--- src/rtl/aes_data_mux_if.sv ---
// aes_data_mux_if: bus bundle between the data-register source mux and its user.
// Parameter DATA_W: data word width in bits (multiple of 8).
// Signals:
//   data_reg_input   - source select (0: ATD_parallel, 1: process_out_data)
//   ATD_parallel     - word assembled by the ATD interface
//   process_out_data - word returned by the processing core
//   load_en          - capture the selected word this cycle
//   data_reg_in      - combinational mux result
//   data_reg_q       - last loaded word
//   src_q            - select value at the last load
//   loaded_q         - sticky "a load happened since reset"
//   byte_parity      - even parity per byte of data_reg_q (AES_DATA_MUX_PARITY_EN only)
// master drives select/data/load_en; slave is the mux itself.
interface aes_data_mux_if #(parameter int DATA_W = 128);
  logic              data_reg_input;
  logic [DATA_W-1:0] ATD_parallel;
  logic [DATA_W-1:0] process_out_data;
  logic              load_en;
  logic [DATA_W-1:0] data_reg_in;
  logic [DATA_W-1:0] data_reg_q;
  logic              src_q;
  logic              loaded_q;
`ifdef AES_DATA_MUX_PARITY_EN
  logic [DATA_W/8-1:0] byte_parity;
  modport master (
    output data_reg_input, ATD_parallel, process_out_data, load_en,
    input  data_reg_in, data_reg_q, src_q, loaded_q, byte_parity
  );
  modport slave (
    input  data_reg_input, ATD_parallel, process_out_data, load_en,
    output data_reg_in, data_reg_q, src_q, loaded_q, byte_parity
  );
`else
  modport master (
    output data_reg_input, ATD_parallel, process_out_data, load_en,
    input  data_reg_in, data_reg_q, src_q, loaded_q
  );
  modport slave (
    input  data_reg_input, ATD_parallel, process_out_data, load_en,
    output data_reg_in, data_reg_q, src_q, loaded_q
  );
`endif
endinterface

--- src/rtl/aes_data_mux.sv ---
// aes_data_mux: source mux and holding register for the cipher data register input.
// Ports: clk (rising-edge clock), rst (synchronous active-high reset),
//   bus (aes_data_mux_if.slave): select, ATD/core words and load_en in;
//   data_reg_in (combinational), data_reg_q, src_q, loaded_q out.
// Optional macro AES_DATA_MUX_PARITY_EN adds a registered per-byte even parity
// of data_reg_q, computed from data_reg_in at load time so it never lags.
module aes_data_mux (
  input logic           clk,
  input logic           rst,
  aes_data_mux_if.slave bus
);
  assign bus.data_reg_in = bus.data_reg_input ? bus.process_out_data : bus.ATD_parallel;
  always_ff @(posedge clk) begin
    if (rst) begin
      bus.data_reg_q <= '0;
      bus.src_q      <= 1'b0;
      bus.loaded_q   <= 1'b0;
    end else if (bus.load_en) begin
      bus.data_reg_q <= bus.data_reg_in;
      bus.src_q      <= bus.data_reg_input;
      bus.loaded_q   <= 1'b1;
    end
  end
`ifdef AES_DATA_MUX_PARITY_EN
  logic [$bits(bus.byte_parity)-1:0] parity_d;
  always_comb begin
    parity_d = '0;
    for (int k = 0; k < $bits(parity_d); k++) parity_d[k] = ^bus.data_reg_in[8*k +: 8];
  end
  always_ff @(posedge clk) begin
    if (rst) bus.byte_parity <= '0;
    else if (bus.load_en) bus.byte_parity <= parity_d;
  end
`endif
endmodule

--- src/flat_wrapper.sv ---
// flat-port wrapper written by rule: the top's interface ports become plain ports
module aes_data_mux_flat 
  (clk, rst, bus_data_reg_input, bus_ATD_parallel, bus_process_out_data, bus_load_en, bus_data_reg_in, bus_data_reg_q, bus_src_q, bus_loaded_q);
  aes_data_mux_if #(.DATA_W((128))) bus_i ();
  input logic clk;
  input logic rst;
  input wire logic [$bits(bus_i.data_reg_input)-1:0] bus_data_reg_input;
  input wire logic [$bits(bus_i.ATD_parallel)-1:0] bus_ATD_parallel;
  input wire logic [$bits(bus_i.process_out_data)-1:0] bus_process_out_data;
  input wire logic [$bits(bus_i.load_en)-1:0] bus_load_en;
  output wire logic [$bits(bus_i.data_reg_in)-1:0] bus_data_reg_in;
  output wire logic [$bits(bus_i.data_reg_q)-1:0] bus_data_reg_q;
  output wire logic [$bits(bus_i.src_q)-1:0] bus_src_q;
  output wire logic [$bits(bus_i.loaded_q)-1:0] bus_loaded_q;
  assign bus_i.data_reg_input = bus_data_reg_input;
  assign bus_i.ATD_parallel = bus_ATD_parallel;
  assign bus_i.process_out_data = bus_process_out_data;
  assign bus_i.load_en = bus_load_en;
  assign bus_data_reg_in = bus_i.data_reg_in;
  assign bus_data_reg_q = bus_i.data_reg_q;
  assign bus_src_q = bus_i.src_q;
  assign bus_loaded_q = bus_i.loaded_q;
  aes_data_mux u_core (.clk(clk), .rst(rst), .bus(bus_i));
endmodule
--- config.mk ---
export PLATFORM = ihp-sg13g2
export DESIGN_NAME = aes_data_mux_flat
export DESIGN_NICKNAME = d
export VERILOG_FILES = /design/src/rtl/aes_data_mux_if.sv /design/src/rtl/aes_data_mux.sv /design/src/flat_wrapper.sv
export SDC_FILE = /design/constraint.sdc
export NUM_CORES = 1
export LEC_CHECK = 0
export ABC_CLOCK_PERIOD_IN_PS = 1200
export BUFFER_PORTS_ARGS = -buffer_cell sg13g2_buf_2
export CAP_MARGIN = 10
export CELL_PAD_IN_SITES_DETAIL_PLACEMENT = 0
export CELL_PAD_IN_SITES_GLOBAL_PLACEMENT = 1
export CORE_ASPECT_RATIO = 0.5
export CORE_MARGIN = 24
export CORE_UTILIZATION = 38
export DETAILED_ROUTE_END_ITERATION = 16
export PLACE_DENSITY = 0.9
export SKIP_CTS_REPAIR_TIMING = 1
export SYNTH_ARGS = -nofsm -noshare
export SYNTH_HDL_FRONTEND = slang
export SYNTH_SLANG_ARGS = --single-unit
--- constraint.sdc ---
create_clock -name clk -period 1.2 [get_ports clk]
set_input_delay 0.06 -clock clk [delete_from_list [all_inputs] [get_ports clk]]
set_output_delay 0.06 -clock clk [all_outputs]
set_load 0.1 [all_outputs]
--- ihp-sg13g2_excerpts/config.mk ---
# From ihp-sg13g2/config.mk (excerpt)
# The design's config.mk overrides what is set with ?=.
export DONT_USE_CELLS += \
sg13g2_lgcp_1 \
sg13g2_sighold \
sg13g2_slgcp_1 \
sg13g2_dfrbp_2
export CORE_MARGIN ?= 17.5
export PLACE_DENSITY ?= 0.65
export MIN_ROUTING_LAYER    ?= Metal2
export MAX_ROUTING_LAYER    ?= Metal5
--- ihp-sg13g2_excerpts/tech.lef ---
# From ihp-sg13g2/lef/sg13g2_tech.lef (excerpt)
LAYER Metal1
  TYPE ROUTING ;
  DIRECTION HORIZONTAL ;
  PITCH 0.42 ;
  WIDTH 0.16 ;
END Metal1
LAYER Metal2
  TYPE ROUTING ;
  DIRECTION VERTICAL ;
  PITCH 0.48 ;
  WIDTH 0.20 ;
END Metal2
LAYER Metal3
  TYPE ROUTING ;
  DIRECTION HORIZONTAL ;
  PITCH 0.42 ;
  WIDTH 0.20 ;
END Metal3
LAYER Metal4
  TYPE ROUTING ;
  DIRECTION VERTICAL ;
  PITCH 0.48 ;
  WIDTH 0.20 ;
END Metal4
LAYER Metal5
  TYPE ROUTING ;
  DIRECTION HORIZONTAL ;
  PITCH 0.42 ;
  WIDTH 0.20 ;
END Metal5
# From ihp-sg13g2/lef/sg13g2_stdcell.lef (excerpt)
SITE CoreSite
  CLASS CORE ;
  SIZE 0.48 BY 3.78 ;
END CoreSite
--- ihp-sg13g2_excerpts/setRC.tcl ---
# From ihp-sg13g2/setRC.tcl (excerpt)
# Resistance in kohm and capacitance in pF, per um of wire. Final timing uses extracted values instead.
set_layer_rc -layer Metal2 -resistance 2.53519E-03 -capacitance 1.69121E-04
set_layer_rc -layer Metal3 -resistance 1.54329E-03 -capacitance 1.82832E-04
set_layer_rc -layer Metal4 -resistance 6.31424E-04 -capacitance 1.66454E-04
set_layer_rc -layer Metal5 -resistance 6.84051E-04 -capacitance 8.57431E-05
set_wire_rc -signal -resistance 2.07259E-03 -capacitance 1.73072E-04
set_wire_rc -clock -resistance 2.48603E-03 -capacitance 1.44812E-04
--- ihp-sg13g2_excerpts/cells.lib ---
/* An excerpt, not the whole library; the values are those that the flow read. It holds, for a
   selection of cell families, the type with the most instances after synthesis of run 1. It also
   covers part of the worst setup path after synthesis of run 1. Delay tables are given for some
   arcs of that path. The other tables are samples, cut to their first index points. Everything else
   is left out. */
/* ihp-sg13g2/lib/sg13g2_stdcell_typ_1p20V_25C.lib */
library (sg13g2_stdcell_typ_1p20V_25C) {
  delay_model : table_lookup;
  capacitive_load_unit (1,pf);
  leakage_power_unit : "1pW";
  time_unit : "1ns";
  voltage_unit : "1V";
  input_threshold_pct_fall : 50;
  input_threshold_pct_rise : 50;
  nom_temperature : 25;
  nom_voltage : 1.2;
  output_threshold_pct_fall : 50;
  output_threshold_pct_rise : 50;
  slew_lower_threshold_pct_fall : 20;
  slew_lower_threshold_pct_rise : 20;
  slew_upper_threshold_pct_fall : 80;
  slew_upper_threshold_pct_rise : 80;
  operating_conditions (sg13g2_stdcell_typ_1p20V_25C) {
    process : 1;
    temperature : 25;
    voltage : 1.2;
  }
  power_lut_template (POWER_7x7ds1) {
    variable_1 : input_transition_time;
    variable_2 : total_output_net_capacitance;
  }
  lu_table_template (TIMING_DELAY_7x7ds1) {
    variable_1 : input_net_transition;
    variable_2 : total_output_net_capacitance;
  }
  power_lut_template (passive_POWER_7x1ds1) {
    variable_1 : input_transition_time;
  }
  cell (sg13g2_buf_1) {
    area : 7.2576;
    cell_leakage_power : 110.317;
    pin (X) {
      direction : "output";
      function : "A";
      max_capacitance : 0.3;
    }
    pin (A) {
      direction : "input";
      capacitance : 0.00226339;
    }
  }
  cell (sg13g2_buf_8) {
    area : 23.5872;
    pin (X) {
      direction : "output";
      function : "A";
      max_capacitance : 2.4;
      timing () {
        related_pin : "A";
        timing_sense : positive_unate;
        timing_type : combinational;
        cell_fall (TIMING_DELAY_7x7ds1) {
          index_1 ("0.0186, 0.0966, 0.174, 0.3294, 0.6408, 1.263, 2.5074");
          index_2 ("0.001, 0.1872, 0.312, 0.5184, 0.864, 1.44, 2.4");
          values ( \
            "0.0630408, 0.128584, 0.164302, 0.222447, 0.319423, 0.480942, 0.749679", \
            "0.100198, 0.166951, 0.202729, 0.260967, 0.357986, 0.519298, 0.787991", \
            "0.124937, 0.193854, 0.229647, 0.287936, 0.384826, 0.546217, 0.814808", \
            "0.160674, 0.234479, 0.270332, 0.328381, 0.425315, 0.58644, 0.855168", \
            "0.209615, 0.292884, 0.329405, 0.386781, 0.483137, 0.643491, 0.912004", \
            "0.270826, 0.368124, 0.405768, 0.465241, 0.5607, 0.720198, 0.98756", \
            "0.347584, 0.465706, 0.509064, 0.569767, 0.666411, 0.82741, 1.09411" \
          );
        }
      }
    }
    pin (A) {
      direction : "input";
      capacitance : 0.00856578;
    }
  }
  cell (sg13g2_dfrbpq_1) {
    area : 48.9888;
    cell_leakage_power : 510.516;
    pin (Q) {
      direction : "output";
      function : "IQ";
      max_capacitance : 0.3;
    }
    pin (CLK) {
      direction : "input";
      capacitance : 0.00276968;
      internal_power () {
        rise_power (passive_POWER_7x1ds1) {
          index_1 ("0.0186, 0.0966");
          values ( \
            "0.0110468, 0.0106605" \
          );
        }
      }
    }
    pin (D) {
      direction : "input";
      capacitance : 0.00141962;
    }
    pin (RESET_B) {
      direction : "input";
      capacitance : 0.00508666;
    }
    ff (IQ,IQN) {
      clear : "RESET_B'";
      clocked_on : "CLK";
      next_state : "D";
    }
  }
  cell (sg13g2_mux2_1) {
    area : 18.144;
    cell_leakage_power : 246.339;
    pin (X) {
      direction : "output";
      function : "(!S*A0)+(S*A1)";
      max_capacitance : 0.3;
      timing () {
        related_pin : "A1";
        timing_sense : positive_unate;
        timing_type : combinational;
        cell_rise (TIMING_DELAY_7x7ds1) {
          index_1 ("0.0186, 0.0966, 0.174, 0.3294, 0.6408, 1.263, 2.5074");
          index_2 ("0.001, 0.0234, 0.039, 0.0648, 0.108, 0.18, 0.3");
          values ( \
            "0.0739772, 0.147182, 0.190821, 0.262339, 0.381917, 0.58114, 0.91278", \
            "0.10688, 0.181721, 0.225516, 0.297168, 0.416751, 0.61599, 0.948034", \
            "0.128941, 0.206308, 0.25024, 0.32202, 0.441679, 0.640791, 0.972701", \
            "0.160148, 0.242939, 0.28699, 0.358847, 0.478802, 0.678058, 1.00997", \
            "0.203497, 0.297555, 0.341776, 0.413615, 0.533619, 0.732956, 1.0646", \
            "0.258935, 0.371554, 0.417337, 0.490087, 0.608886, 0.808814, 1.13903", \
            "0.327581, 0.465905, 0.518083, 0.59248, 0.712915, 0.912528, 1.24421" \
          );
        }
      }
      internal_power () {
        related_pin : "S";
        rise_power (POWER_7x7ds1) {
          index_1 ("0.0186, 0.0966");
          index_2 ("0.001, 0.0234");
          values ( \
            "0.00907677, 0.00945737", \
            "0.00898543, 0.00934673" \
          );
        }
      }
    }
    pin (A0) {
      direction : "input";
      capacitance : 0.00278055;
    }
    pin (A1) {
      direction : "input";
      capacitance : 0.00288461;
    }
    pin (S) {
      direction : "input";
      capacitance : 0.00505031;
    }
  }
  cell (sg13g2_nor2b_1) {
    area : 9.072;
    cell_leakage_power : 130.258;
    pin (Y) {
      direction : "output";
      function : "!(A+!B_N)";
      max_capacitance : 0.3;
      timing () {
        related_pin : "B_N";
        timing_sense : positive_unate;
        timing_type : combinational;
        cell_rise (TIMING_DELAY_7x7ds1) {
          index_1 ("0.0186, 0.0966, 0.174, 0.3294, 0.6408, 1.263, 2.5074");
          index_2 ("0.001, 0.0234, 0.039, 0.0648, 0.108, 0.18, 0.3");
          values ( \
            "0.0718906, 0.203199, 0.292994, 0.441362, 0.689935, 1.10338, 1.79305", \
            "0.105429, 0.236985, 0.327056, 0.475574, 0.724119, 1.13847, 1.82787", \
            "0.126989, 0.258726, 0.348764, 0.49739, 0.746092, 1.15988, 1.85035", \
            "0.15766, 0.290193, 0.380441, 0.529099, 0.777586, 1.19165, 1.88131", \
            "0.199678, 0.335331, 0.425212, 0.574097, 0.822785, 1.23694, 1.92687", \
            "0.257633, 0.399417, 0.489182, 0.638048, 0.887326, 1.3009, 1.99071", \
            "0.33249, 0.488753, 0.578974, 0.728364, 0.977157, 1.39116, 2.08124" \
          );
        }
      }
    }
    pin (A) {
      direction : "input";
      capacitance : 0.00292348;
    }
    pin (B_N) {
      direction : "input";
      capacitance : 0.00226593;
    }
  }
}
# Use of the excerpt's cells after synthesis of run 1

Cells by type:

| cell                         | number | area (µm²) |
|---|---|---|
| mux2_1                       | 131    | 2376.9 |
| dfrbpq_1                     | 130    | 6368.5 |
| nor2b_1                      | 128    | 1161.2 |
| buf_1                        | 16     | 116.1 |
| buf_8                        | 5      | 117.9 |
| types not in the excerpt (9) | 155    | 3200.6 |
| all cells                    | 565    | 13341.3 |

# Worst setup path after synthesis of run 1, arc by arc

OpenSTA, ideal clock, no wires.

Path kind: input to register
Arrival at the input port: 0.0600 ns

Arc by arc:

| cell    | pins   | transitions | input transition (ns) | load capacitance (pF) | cell delay (ns) |
|---|---|---|---|---|---|
| buf_8   | A->X   | fall->fall  | 0.0000                | 0.0420                | 0.0685 |
| buf_8   | A->X   | fall->fall  | 0.0306                | 0.0500                | 0.0860 |
| mux2_1  | S->X   | fall->rise  | 0.0344                | 0.1029                | 0.4127 |
| mux2_1  | A1->X  | rise->rise  | 0.4250                | 0.0023                | 0.1784 |
| nor2b_1 | B_N->Y | rise->rise  | 0.0480                | 0.0014                | 0.0869 |

Arrival time: 0.8927 ns
Data required time: 1.0756 ns
Setup slack: 0.1829 ns

==> results.md, run 1 <==
Cells and area:
- The area overhead of the layout relative to synthesis is 70.9%.
- In the layout the commonest cells are buf_2, mux2_1, dfrbpq_1, tiehi, nor2b_1.
- The final net count is 1,565.
- The post-route non-filler standard cell count is 1,305.
- The repair_antennas step left the layout with diodes totalling 0.
- Fill cells in the final layout number 1,595.
- In the final layout, the multi-input gates occupy 6070 um2.
- The post-route netlist has 55.3% of its cells at a drive strength greater than 1.
- The sequential cell area is 6370 um2.
- The most frequent standard cell in the layout excluding fill and tap cells is buf_2.

Drt:
- Dividing the detail-routed wire length by the instance count gives 36.6 um.
- The final layout contains routed wiring with a total length of 47,800 um.
- The first TritonRoute pass finished after 5 iterations.
- The number of design rule violations left after detail routing is 0.
- The average vias per placed instance is 5.07.
- The number of routed nets with antenna violations is 0.
- The number of DRC violations after detailed-routing iteration 0 is 343.
- The routed via count is 6,619.

Floorplanning:
- The flow inserted 0 tap cells.
- Once the floorplan was initialized, standard cells occupied 39.2% of the core.
- The number of I/O pins is 518.
- In this run the vertical extent of the chip is 180 um.
- The overall die width is 313 um.
- The total number of placement rows is 34.
- The core area is 34,100 um2.
- The die footprint is 56,500 um2.

Hold path:
- The number of cells on the worst hold path is 3.
- The class of the tightest hold or removal check is input pin to flop.
- The launch point of the worst hold path is bus_load_en.
- The destination of the worst hold path is u_core.bus.src_q.

GRT:
- The initial antenna violation count is 0.
- The sum of overflow across all layers after global routing is 0.
- The maximum number of pins on one net before global-route repair is 17.
- The wire length of the first global-routing pass is 65,400 um.
- The via count of the first global-routing pass is 7,062.
- For this run, the total global-route usage over all layers was measured as 10.6%.

Worst setup path:
- In this run the worst path has a maximum fanout of 8.
- The data arrival time of the critical path is 1060 ps.
- The peak per-stage delay on the critical path is 220 ps.
- Traced cell by cell, the critical path runs through buf_2 -> buf_2 -> buf_8 -> buf_2 -> mux2_2 -> buf_2.
- The worst setup path is captured at a primary output.
- The slowest stage cell on the critical path is mux2_2.
- The worst setup path is launched from an input pin.
- The end of the worst register-to-register path is u_core.bus.data_reg_q[117].
- The critical path in this run is classified as input pin to primary output.
- The endpoint required time on the critical path is 1140 ps.
- Across all register-to-register paths, the minimum setup slack is 650 ps.
- The most numerous cell type found on the critical path is buf_2.
- The worst register-to-register path begins at u_core.bus.data_reg_q[117].
- The count of cells along the worst register-to-register path is 2.

Yosys:
- After Yosys synthesis, and, or, nand and nor cells account for 8.94% of the synthesized area.
- The combinational family with the most area after synthesis is multiplexers.
- The number of warnings printed during yosys synthesis is 1.
- The number of instances in the synthesized netlist is 565.
- The post-synthesis instance area is 13,300 um2.
- The post-synthesis area per instance is 23.6 um2.
- The synthesized design contains 130 register bits.
- The multiplexer area fraction after synthesis is 36.5%.
- For this run, the register share of the synthesized area comes to 47.7%.
- Summing the areas of all compound-gate instances in the mapped netlist gives 0.0680% of the synthesized area.
- The synthesized-area fraction occupied by xor and xnor cells is 0%.
- The number of distinct library cell variants in the gate-level netlist after synthesis is 14.

STA:
- The slew at the pin with the worst max-slew slack is 254 ps.
- Measured against its own limit, the worst slew margin works out to 89.9%.
- The number of max-fanout violations in the final report was 1.
- Setup violations remaining at the end of the flow were counted as 0.
- The clock arrives with 0 ps of skew.
- After layout, the worst path uses 93.6% of the clock period.
- The final max-slew violation count is 0.
- The post-route minimum period is 1120 ps.
- The worst path setup slack after routing is 76.4 ps.
- In the final timing run, aggregate negative setup slack is 0 ps.
- Setup repair after global routing left no endpoint under its margin.
- The final number of hold-violating endpoints is 0.
- The maximum clock frequency is 890 MHz.

CTS:
- The clock slew at the register clock pins of the worst setup and hold paths is 20 ps.
- The tree built by TritonCTS fans out to 130 sinks.
- The later pin in the worst-skew pair is clocked with a latency of 350 ps.
- The tree is rooted in a buf_8.
- The clock tree synthesis step divided the H-tree into 5 levels.
- Counting along the longest clock path gives a buffer depth of 3.
- The clock tree from TritonCTS is built.
- The CTS buffer count is 49.

Flow run:
- The total of max-cap violations is 0.

Outcome:
- The checks that failed: fanout limit.
- The run finished, with violations left.

Place:
- At the placement stage, the worst setup path has a slack of -144 ps.
- At the end of routability-driven placement, the weighted congestion stood at 0.563.
- The number of placed cells counting well taps is 1,252.
- The number of port buffers is 517.
- Detailed placement ended at an HPWL of 42,200 um.

Pwr:
- VDD sags by at most 10,800 uV.
- In this run the static leakage power is 952 nW.
- In this run the power density over the cells is 726 nW/um2.
==> critical path, delay by kind of cell <==
kind / cells / cell delay, ps
mux: 1 / 220
buf+inv: 5 / 770
==> flip-flops by register name (all words and copies together), names as in the netlist <==
register,cells
u_core.bus.src_q,1
u_core.bus.data_reg_q,128
u_core.bus.loaded_q,1
==> worst max path at each step <==
stage	from	to	slack, ps	cells after the start
after global routing	bus_data_reg_input	bus_data_reg_in[121]	20	6
after floorplan	bus_data_reg_input	u_core.bus.data_reg_q[107]	180	5
final	bus_data_reg_input	bus_data_reg_in[121]	80	6
after global placement	bus_data_reg_input	u_core.bus.data_reg_q[112]	100	6
after detailed placement	bus_load_en	u_core.bus.data_reg_q[112]	-140	7
after CTS	bus_data_reg_input	bus_data_reg_in[121]	-40	6
==> routing by layer <==
layer   global-route usage, %  wire length, um
Metal2                   32.5            32800
Metal3                   12.0            13900
Metal4                 0.0600             1080
Metal5                      0                0
==> report_power, final <==
group / total [mW] / internal, mW / switching [mW]
Combinational: 4.71 / 1.78 / 2.93
Clock: 5.55 / 3.95 / 1.60
Sequential: 6.30 / 6.20 / 0.0943
Total: 16.6 / 11.9 / 4.63
==> Yosys cell counts, drive strengths merged <==
cell	count	area (um2)
dfrbpq	130	6370
nor2	2	14.5
nand2b	1	9.07
mux2	256	4870
nor2b	128	1160
a21oi	1	9.07
buf	45	893
nand2	1	7.26
tiehi	1	7.26
==> through the flow <==
step | util (%) | power, mW | hold WS [ps] | instance area, um2
2_1_floorplan | - | 9.44 | 346 | 14300
3_3_place_gp | 62.3 | 11.0 | 291 | 21200
3_5_place_dp | 62.4 | 11.0 | 295 | 21200
4_1_cts | 66.8 | 16.6 | -81.8 | 22800
5_1_grt | 66.9 | 17.0 | 48.3 | 22800
6_report | 66.9 | 16.6 | 40.6 | 22800
==> cell families after synthesis <==
| family | count (synthesis) |
|---|---|
| muxes | 256 |
| and+or+nand+nor | 132 |
| DFF | 130 |
| buffers and inverters | 45 |
| AOI/OAI and AO/OA | 1 |
| other | 1 |
==> cell type report <==
| type | instances | area share [%] |
|---|---|---|
| flip-flops and latches | 130 | 27.9 |
| clock buffers | 49 | 6.60 |
| repair buffers | 605 | 34.6 |
| clock inverters | 2 | 0.0478 |
| multi-input cells | 389 | 26.6 |
| tie cells | 130 | 4.14 |
Power figures use the tool's default switching activity.
==> run 2: changes to the inputs <==
CORE_UTILIZATION = 35   (was 38)
PLACE_DENSITY = 0.84   (was 0.9)
==> results.md, run 2 (synthesis results as in run 1) <==
Outcome:
- The run finished, with violations left.
- The checks that failed: fanout limit.

Cells and area:
- Leaving out fill and tap cells, the most frequent cell in the layout is buf_2.
- The count of antenna diodes in the layout was 0 (unchanged).
- The largest register by flop count is u_core.bus.data_reg_q.
- The post-route non-filler standard cell count is 1,291 (-1.1%).
- The largest registers in the layout are u_core.bus.data_reg_q (128), u_core.bus.loaded_q (1), u_core.bus.src_q (1).
- The share of the core filled with cells in the final layout is 65.4% (-1.5 points).
- The number of fill cells is 1,736 (+8.8%).
- The number of flip-flops in the largest register is 128 (unchanged).
- The share of cells above drive strength 1 was 56.3% (+0.99 points).
- In the layout the commonest cells are buf_2, mux2_1, dfrbpq_1, tiehi, nor2b_1.
- Compared with the post-synthesis result, the final layout area differs by 79.1%.
- The final net count came to 1,551 (-0.89%).

Drt:
- The Metal3 wire length is 14,100 um (+1.5%).
- The number of design rule violations left after detail routing is 0 (unchanged).
- The average vias per placed instance is 5.01 (-1.2%).
- The per-cell routed wire length is 37.2 um (+1.6%).
- The routed length on Metal4 was 718 um (-33%).
- The final routed wirelength across all metal layers is 48,000 um (+0.49%).
- The number of routed nets with antenna violations is 0 (unchanged).
- The number of DRC violations after detailed-routing iteration 0 is 294 (-14%).
- The wire length on Metal2 was 33,200 um (+1.2%).
- The count of TritonRoute iterations in the first routing pass is 4 (-1).
- The routed via count came to 6,470 (-2.3%).

Place:
- The number of placed cells counting well taps is 1,240 (-0.96%).
- The number of port buffers is 517 (unchanged).
- The placer's final routability congestion estimate is 0.580 (+3.1%).
- The HPWL after detailed placement came to 42,500 um (+0.79%).
- The post-placement worst setup slack was 119 ps (+263 ps).

Floorplanning:
- The starting utilization of the core area is 36.5% (-2.6 points).
- The number of well taps is 0 (unchanged).
- The core area is 36,500 um2 (+7.2%).
- The die height is 186 um (+3.1%).
- The die footprint is 60,300 um2 (+6.7%).
- The total number of placement rows is 35 (+2.9%).
- The overall die width is 324 um (+3.6%).
- The number of I/O pins was 518 (unchanged).

GRT:
- The via count of the first global-routing pass is 7,013 (-0.69%).
- The maximum number of pins on one net before global-route repair is 17 (unchanged).
- The sum of overflow across all layers after global routing was 0 (unchanged).
- The initial antenna violation count was 0 (unchanged).
- The overall global routing resource usage was 9.78% (-0.81 points).
- The wire length of the first global-routing pass came to 64,600 um (-1.1%).

CTS:
- The CTS buffer count came to 49 (unchanged).
- The clock tree from TritonCTS is built.
- The maximum level of the CTS H-tree is 5 (unchanged).
- The number of buffers between clock root and the deepest sink is 3 (unchanged).
- The master cell of the clock root buffer is buf_8.
- The insertion delay of the later-clocked pin in the worst-skew pair is 360 ps (about the same).
- The number of clock sinks seen by CTS is 130 (unchanged).
- The clock slew at the register clock pins of the worst setup and hold paths is 20 ps (about the same).

Worst setup path:
- The total buffers and inverters traversed by the critical path is 4 (-1).
- The endpoint required time on the critical path is 1140 ps (about the same).
- The peak per-stage delay on the critical path is 220 ps (about the same).
- On the critical path the largest part of the delay comes from buffers and inverters.
- The kind of end point of the critical path is a primary output.
- The data arrival time of the critical path is 950 ps (-110 ps).
- The critical-path maximum fanout was 8 (unchanged).
- The slowest stage cell on the critical path is buf_2.
- Walking the worst path, the cells encountered are buf_2 -> buf_4 -> buf_4 -> mux2_1 -> buf_2.
- The startpoint kind of the worst setup timing path is an input pin.
- The setup path with the least slack is of type input pin to primary output.

STA:
- The post-route minimum period is 1010 ps (-113 ps).
- The final number of hold-violating endpoints was 0 (unchanged).
- Setup repair after global routing left no endpoint under its margin.
- The number of max-fanout violations in the final report is 1 (unchanged).
- The final worst clock skew came to 0 ps (unchanged).
- The final max-slew violation count is 0 (unchanged).
- The maximum clock frequency is 990 MHz (+11%).
- The worst path setup slack after routing is 190 ps (+113 ps).
- The worst slew slack as a fraction of its limit is 90.3% (+0.39 points).
- The ratio of final minimum period to clock period is 84.2% (-9.5 points).
- The number of endpoints failing setup at the final stage is 0 (unchanged).
- The slew at the pin with the worst max-slew slack came to 244 ps (-9.78 ps).
- The final total negative setup slack is 0 ps (unchanged).

Hold path:
- The min-delay analysis places its worst path in the category input pin to flop.

Flow run:
- The total of max-cap violations came to 0 (unchanged).

Pwr:
- The reported leakage power is 1070 nW (+12%).
- The total power density per cell area was 704 nW/um2 (-3.0%).
- The worst-case vdd ir drop is 14,600 uV (+35%).
-- run 2: cell types whose count changed in the layout (fill, tap and decap cells not counted) --
| cell | change |
|---|---|
| buf_1 | -17 |
| dlygate4sd3_1 | -2 |
| buf_16 | +34 |
| buf_8 | -3 |
| buf_4 | +4 |
| buf_2 | -30 |
-- run 2: metrics by stage --
step	hold WS [ps]	power (mW)	cell area (um2)
6_report	51.5	16.8	23900
4_1_cts	37.0	16.9	23900
3_5_place_dp	304	11.3	22400
3_3_place_gp	291	11.3	22400
5_1_grt	50.7	17.3	23900
2_1_floorplan	346	9.44	14300
-- run 2: power breakdown --
part           switching (mW)  internal (mW)
Combinational            2.97           2.03
Sequential             0.0931           6.20
Clock                    1.58           3.95
-- run 2: layout make-up --
class / count / area (um2) / area share (%)
Clock buffer: 49 / 1500 / 6.29
Clock inverter: 2 / 10.9 / 0.0456
Multi-Input combinational cell: 389 / 6070 / 25.4
Sequential cell: 130 / 6370 / 26.7
Tie cell: 130 / 943 / 3.95
Timing Repair Buffer: 591 / 9000 / 37.6
-- run 2: worst paths after layout --
| check | from | to | slack [ps] | cells past startpoint |
|---|---|---|---|---|
| worst max-delay path | bus_data_reg_input | bus_data_reg_in[112] | 190 | 5 |
| worst min register to register | u_core.bus.loaded_q | u_core.bus.loaded_q | 300 | 2 |
| worst min-delay path | rst | u_core.bus.data_reg_q[115] | 50 | 3 |
| worst max register to register | u_core.bus.data_reg_q[123] | u_core.bus.data_reg_q[123] | 640 | 2 |
-- run 2: worst register-to-register path: stages (launching register included) --
cell,delay [ps]
dfrbpq_1,190
mux2_1,110
nor2b_1,130
-- run 2: routing by layer --
metal	global-route usage [%]	vias to the layer above	part of all wire (%)
Metal5	0	-	0.0083
Metal1	-	3371	-
Metal4	0.159	2	1.5
Metal3	11.3	83	29
Metal2	30.0	3014	69
==> run 3: changes to the inputs <==
ABC_CLOCK_PERIOD_IN_PS = 900   (was 1200)
CORE_UTILIZATION = 32   (was 35)
PLACE_DENSITY = 0.8   (was 0.84)
clock period = 0.9 ns   (was 1.2 ns; I/O delays follow)
==> results.md, run 3 (synthesis results as in run 1) <==
Drt:
- The count of TritonRoute iterations in the first routing pass was 4 (unchanged).
- The per-cell routed wire length is 35.7 um (-4.0%).
- The number of design rule violations left after detail routing is 0 (unchanged).
- The final routed wirelength across all metal layers came to 49,600 um (+3.3%).
- The number of DRC violations after detailed-routing iteration 0 was 342 (+16%).
- The average vias per placed instance is 4.86 (-3.0%).
- The number of routed nets with antenna violations is 0 (unchanged).
- The routed via count is 6,759 (+4.5%).

Floorplanning:
- The number of well taps came to 0 (unchanged).
- The overall die width came to 337 um (+3.9%).
- The die footprint is 64,800 um2 (+7.4%).
- The core area was 40,300 um2 (+10%).
- The total number of placement rows is 37 (+5.7%).
- The number of I/O pins came to 518 (unchanged).
- The starting utilization of the core area is 33.1% (-3.5 points).
- The die height is 192 um (+3.4%).

STA:
- The final worst clock skew is 0 ps (unchanged).
- For the finished layout, the period the worst path requires is 870 ps.
- The number of endpoints failing setup at the final stage is 0 (unchanged).
- The tightest hold margin came to 71.1 ps (+19.6 ps).
- Timing would allow up to 1150 MHz.
- The final max-slew violation count was 0 (unchanged).
- The slew at the pin with the worst max-slew slack is 253 ps (+9.07 ps).
- The final number of hold-violating endpoints came to 0 (unchanged).
- The worst slew slack as a fraction of its limit is 89.9% (-0.36 points).
- Of the available clock period, the critical path in the final layout requires 96.7%.
- The number of max-fanout violations in the final report was 1 (unchanged).
- Setup repair after global routing left no endpoint under its margin.

Cells and area:
- The area overhead of the layout relative to synthesis is 102%.
- The multi-input logic area was 6090 um2 (+0.30%).
- The largest registers in the layout are u_core.bus.data_reg_q (128), u_core.bus.loaded_q (1), u_core.bus.src_q (1).
- The total non-filler cell area in the finished layout is 26,900 um2 (+13%).
- The sequential cell area is 6370 um2 (unchanged).
- The final net count came to 1,650 (+6.4%).
- The number of fill cells is 1,846 (+6.3%).
- The share of cells above drive strength 1 came to 54.5% (-1.8 points).
- The library cells used most frequently in the layout, excluding fill and tap cells, are buf_2, buf_16, mux2_2.
- The number of flip-flops in the largest register came to 128 (unchanged).
- The count of antenna diodes in the layout came to 0 (unchanged).
- Ranked by flip-flop count, first place goes to u_core.bus.data_reg_q.
- The library cell used most frequently in the layout, excluding fill and tap cells, is buf_2.

Worst setup path:
- The count of cells along the worst register-to-register path is 2 (unchanged).
- The worst setup path is launched from an input pin.
- The worst setup path is of the input pin to primary output kind.
- The endpoint required time on the critical path came to 850 ps (-290 ps).
- In this run the critical register-to-register path is launched from u_core.bus.data_reg_q[123].
- The data arrival time of the critical path was 830 ps (-120 ps).
- STA classifies the critical path endpoint as a primary output.
- The critical-path maximum fanout is 8 (unchanged).
- The internal reg-to-reg setup slack is 360 ps (-280 ps).
- The end of the worst register-to-register path is u_core.bus.data_reg_q[123].

Pwr:
- The total internal power came to 19.4 mW (+59%).
- The worst-case vdd ir drop is 22,300 uV (+53%).
- The clock network fraction of design power was 40.0% (+7.2 points).
- The switching fraction of total power is 25.9% (-1.7 points).
- The proportion of power drawn by flip-flops and latches is 32.2% (-5.2 points).
- The total power density per cell area is 972 nW/um2 (+38%).
- The logic gate share of total power is 27.9% (-1.8 points).
- The power spent charging and discharging nets is 6.77 mW (+46%).
- The reported leakage power is 1200 nW (+12%).

CTS:
- The CTS buffer count came to 49 (unchanged).
- The maximum level of the CTS H-tree is 5 (unchanged).
- The number of buffers between clock root and the deepest sink is 3 (unchanged).
- The clock slew at the register clock pins of the worst setup and hold paths is 20 ps (about the same).
- The master cell of the clock root buffer is buf_16.
- The insertion delay of the later-clocked pin in the worst-skew pair is 280 ps (-80 ps).
- TritonCTS built the clock tree.
- The number of clock sinks seen by CTS is 130 (unchanged).

GRT:
- The wire length of the first global-routing pass came to 67,800 um (+4.9%).
- The initial antenna violation count came to 0 (unchanged).
- The via count of the first global-routing pass is 7,395 (+5.4%).
- The maximum number of pins on one net before global-route repair is 17 (unchanged).
- The sum of overflow across all layers after global routing came to 0 (unchanged).
- The overall global routing resource usage is 9.64% (-0.13 points).

Flow run:
- The total of max-cap violations came to 0 (unchanged).

Place:
- The placement-stage cell area is 24,800 um2 (+11%).
- The placer's final routability congestion estimate is 0.568 (-2.2%).
- The HPWL after detailed placement is 44,400 um (+4.4%).
- The number of port buffers came to 517 (unchanged).

Hold path:
- The number of cells on the worst hold path is 3 (unchanged).
- The launch point of the worst hold path is rst.
- The class of the tightest hold or removal check is input pin to flop.
- The destination of the worst hold path is u_core.bus.data_reg_q[100].

Outcome:
- The final reports fail on fanout limit.
- The run finished, with violations left.
## run 3: how the worst max path moves through the flow
stage / startpoint / end / slack (ps) / cells past startpoint
after floorplan: bus_data_reg_input / u_core.bus.data_reg_q[100] / -40 / 6
after global placement: bus_data_reg_input / u_core.bus.data_reg_q[69] / -30 / 7
after detailed placement: bus_data_reg_input / u_core.bus.data_reg_q[87] / -50 / 7
after CTS: bus_data_reg_input / bus_data_reg_in[49] / -6 / 7
after global routing: bus_data_reg_input / bus_data_reg_in[68] / 0.8 / 7
final: bus_data_reg_input / bus_data_reg_in[103] / 30 / 6
## run 3: worst max-delay path, cell delays in order
cell    delay [ps]
buf_2           70
buf_4          120
buf_2          160
mux2_2         220
buf_1          110
buf_16         100
## run 3: routing by layer
layer	wire [um]	track usage (%)	vias up
Metal1	-	-	3581
Metal2	34100	29.5	3110
Metal3	14700	11.0	68
Metal4	782	0.147	0
Metal5	0	0	-
## run 3: through the flow
step | setup WS, ps | TNS, ps | utilization, % | total power, mW | instances
2_1_floorplan | -38.6 | -4050 | - | 12.6 | 694
3_3_place_gp | -28.6 | -425 | 61.5 | 15.7 | 1361
3_5_place_dp | -52.9 | -1460 | 61.6 | 15.8 | 1365
4_1_cts | -5.56 | -5.56 | 67.1 | 26.3 | 1416
5_1_grt | 0.761 | 0 | 66.7 | 26.8 | 1390
6_report | 30.0 | 0 | 66.7 | 26.1 | 1390
## run 3: power groups by stage
stage / registers, mW / logic [mW] / clock network [mW]
after CTS: 8.42 / 7.34 / 10.6
after global routing: 8.44 / 7.51 / 10.9
after global placement: 8.45 / 7.27 / 0
after detailed placement: 8.46 / 7.32 / 0
final: 8.41 / 7.29 / 10.4
after floorplan: 9.69 / 2.92 / 0
## run 3: final cells by class
class,count,area share [%]
Clock buffer,49,8.26
Clock inverter,2,0.0405
Multi-Input combinational cell,389,22.6
Sequential cell,130,23.7
Tie cell,130,3.51
Timing Repair Buffer,690,41.9
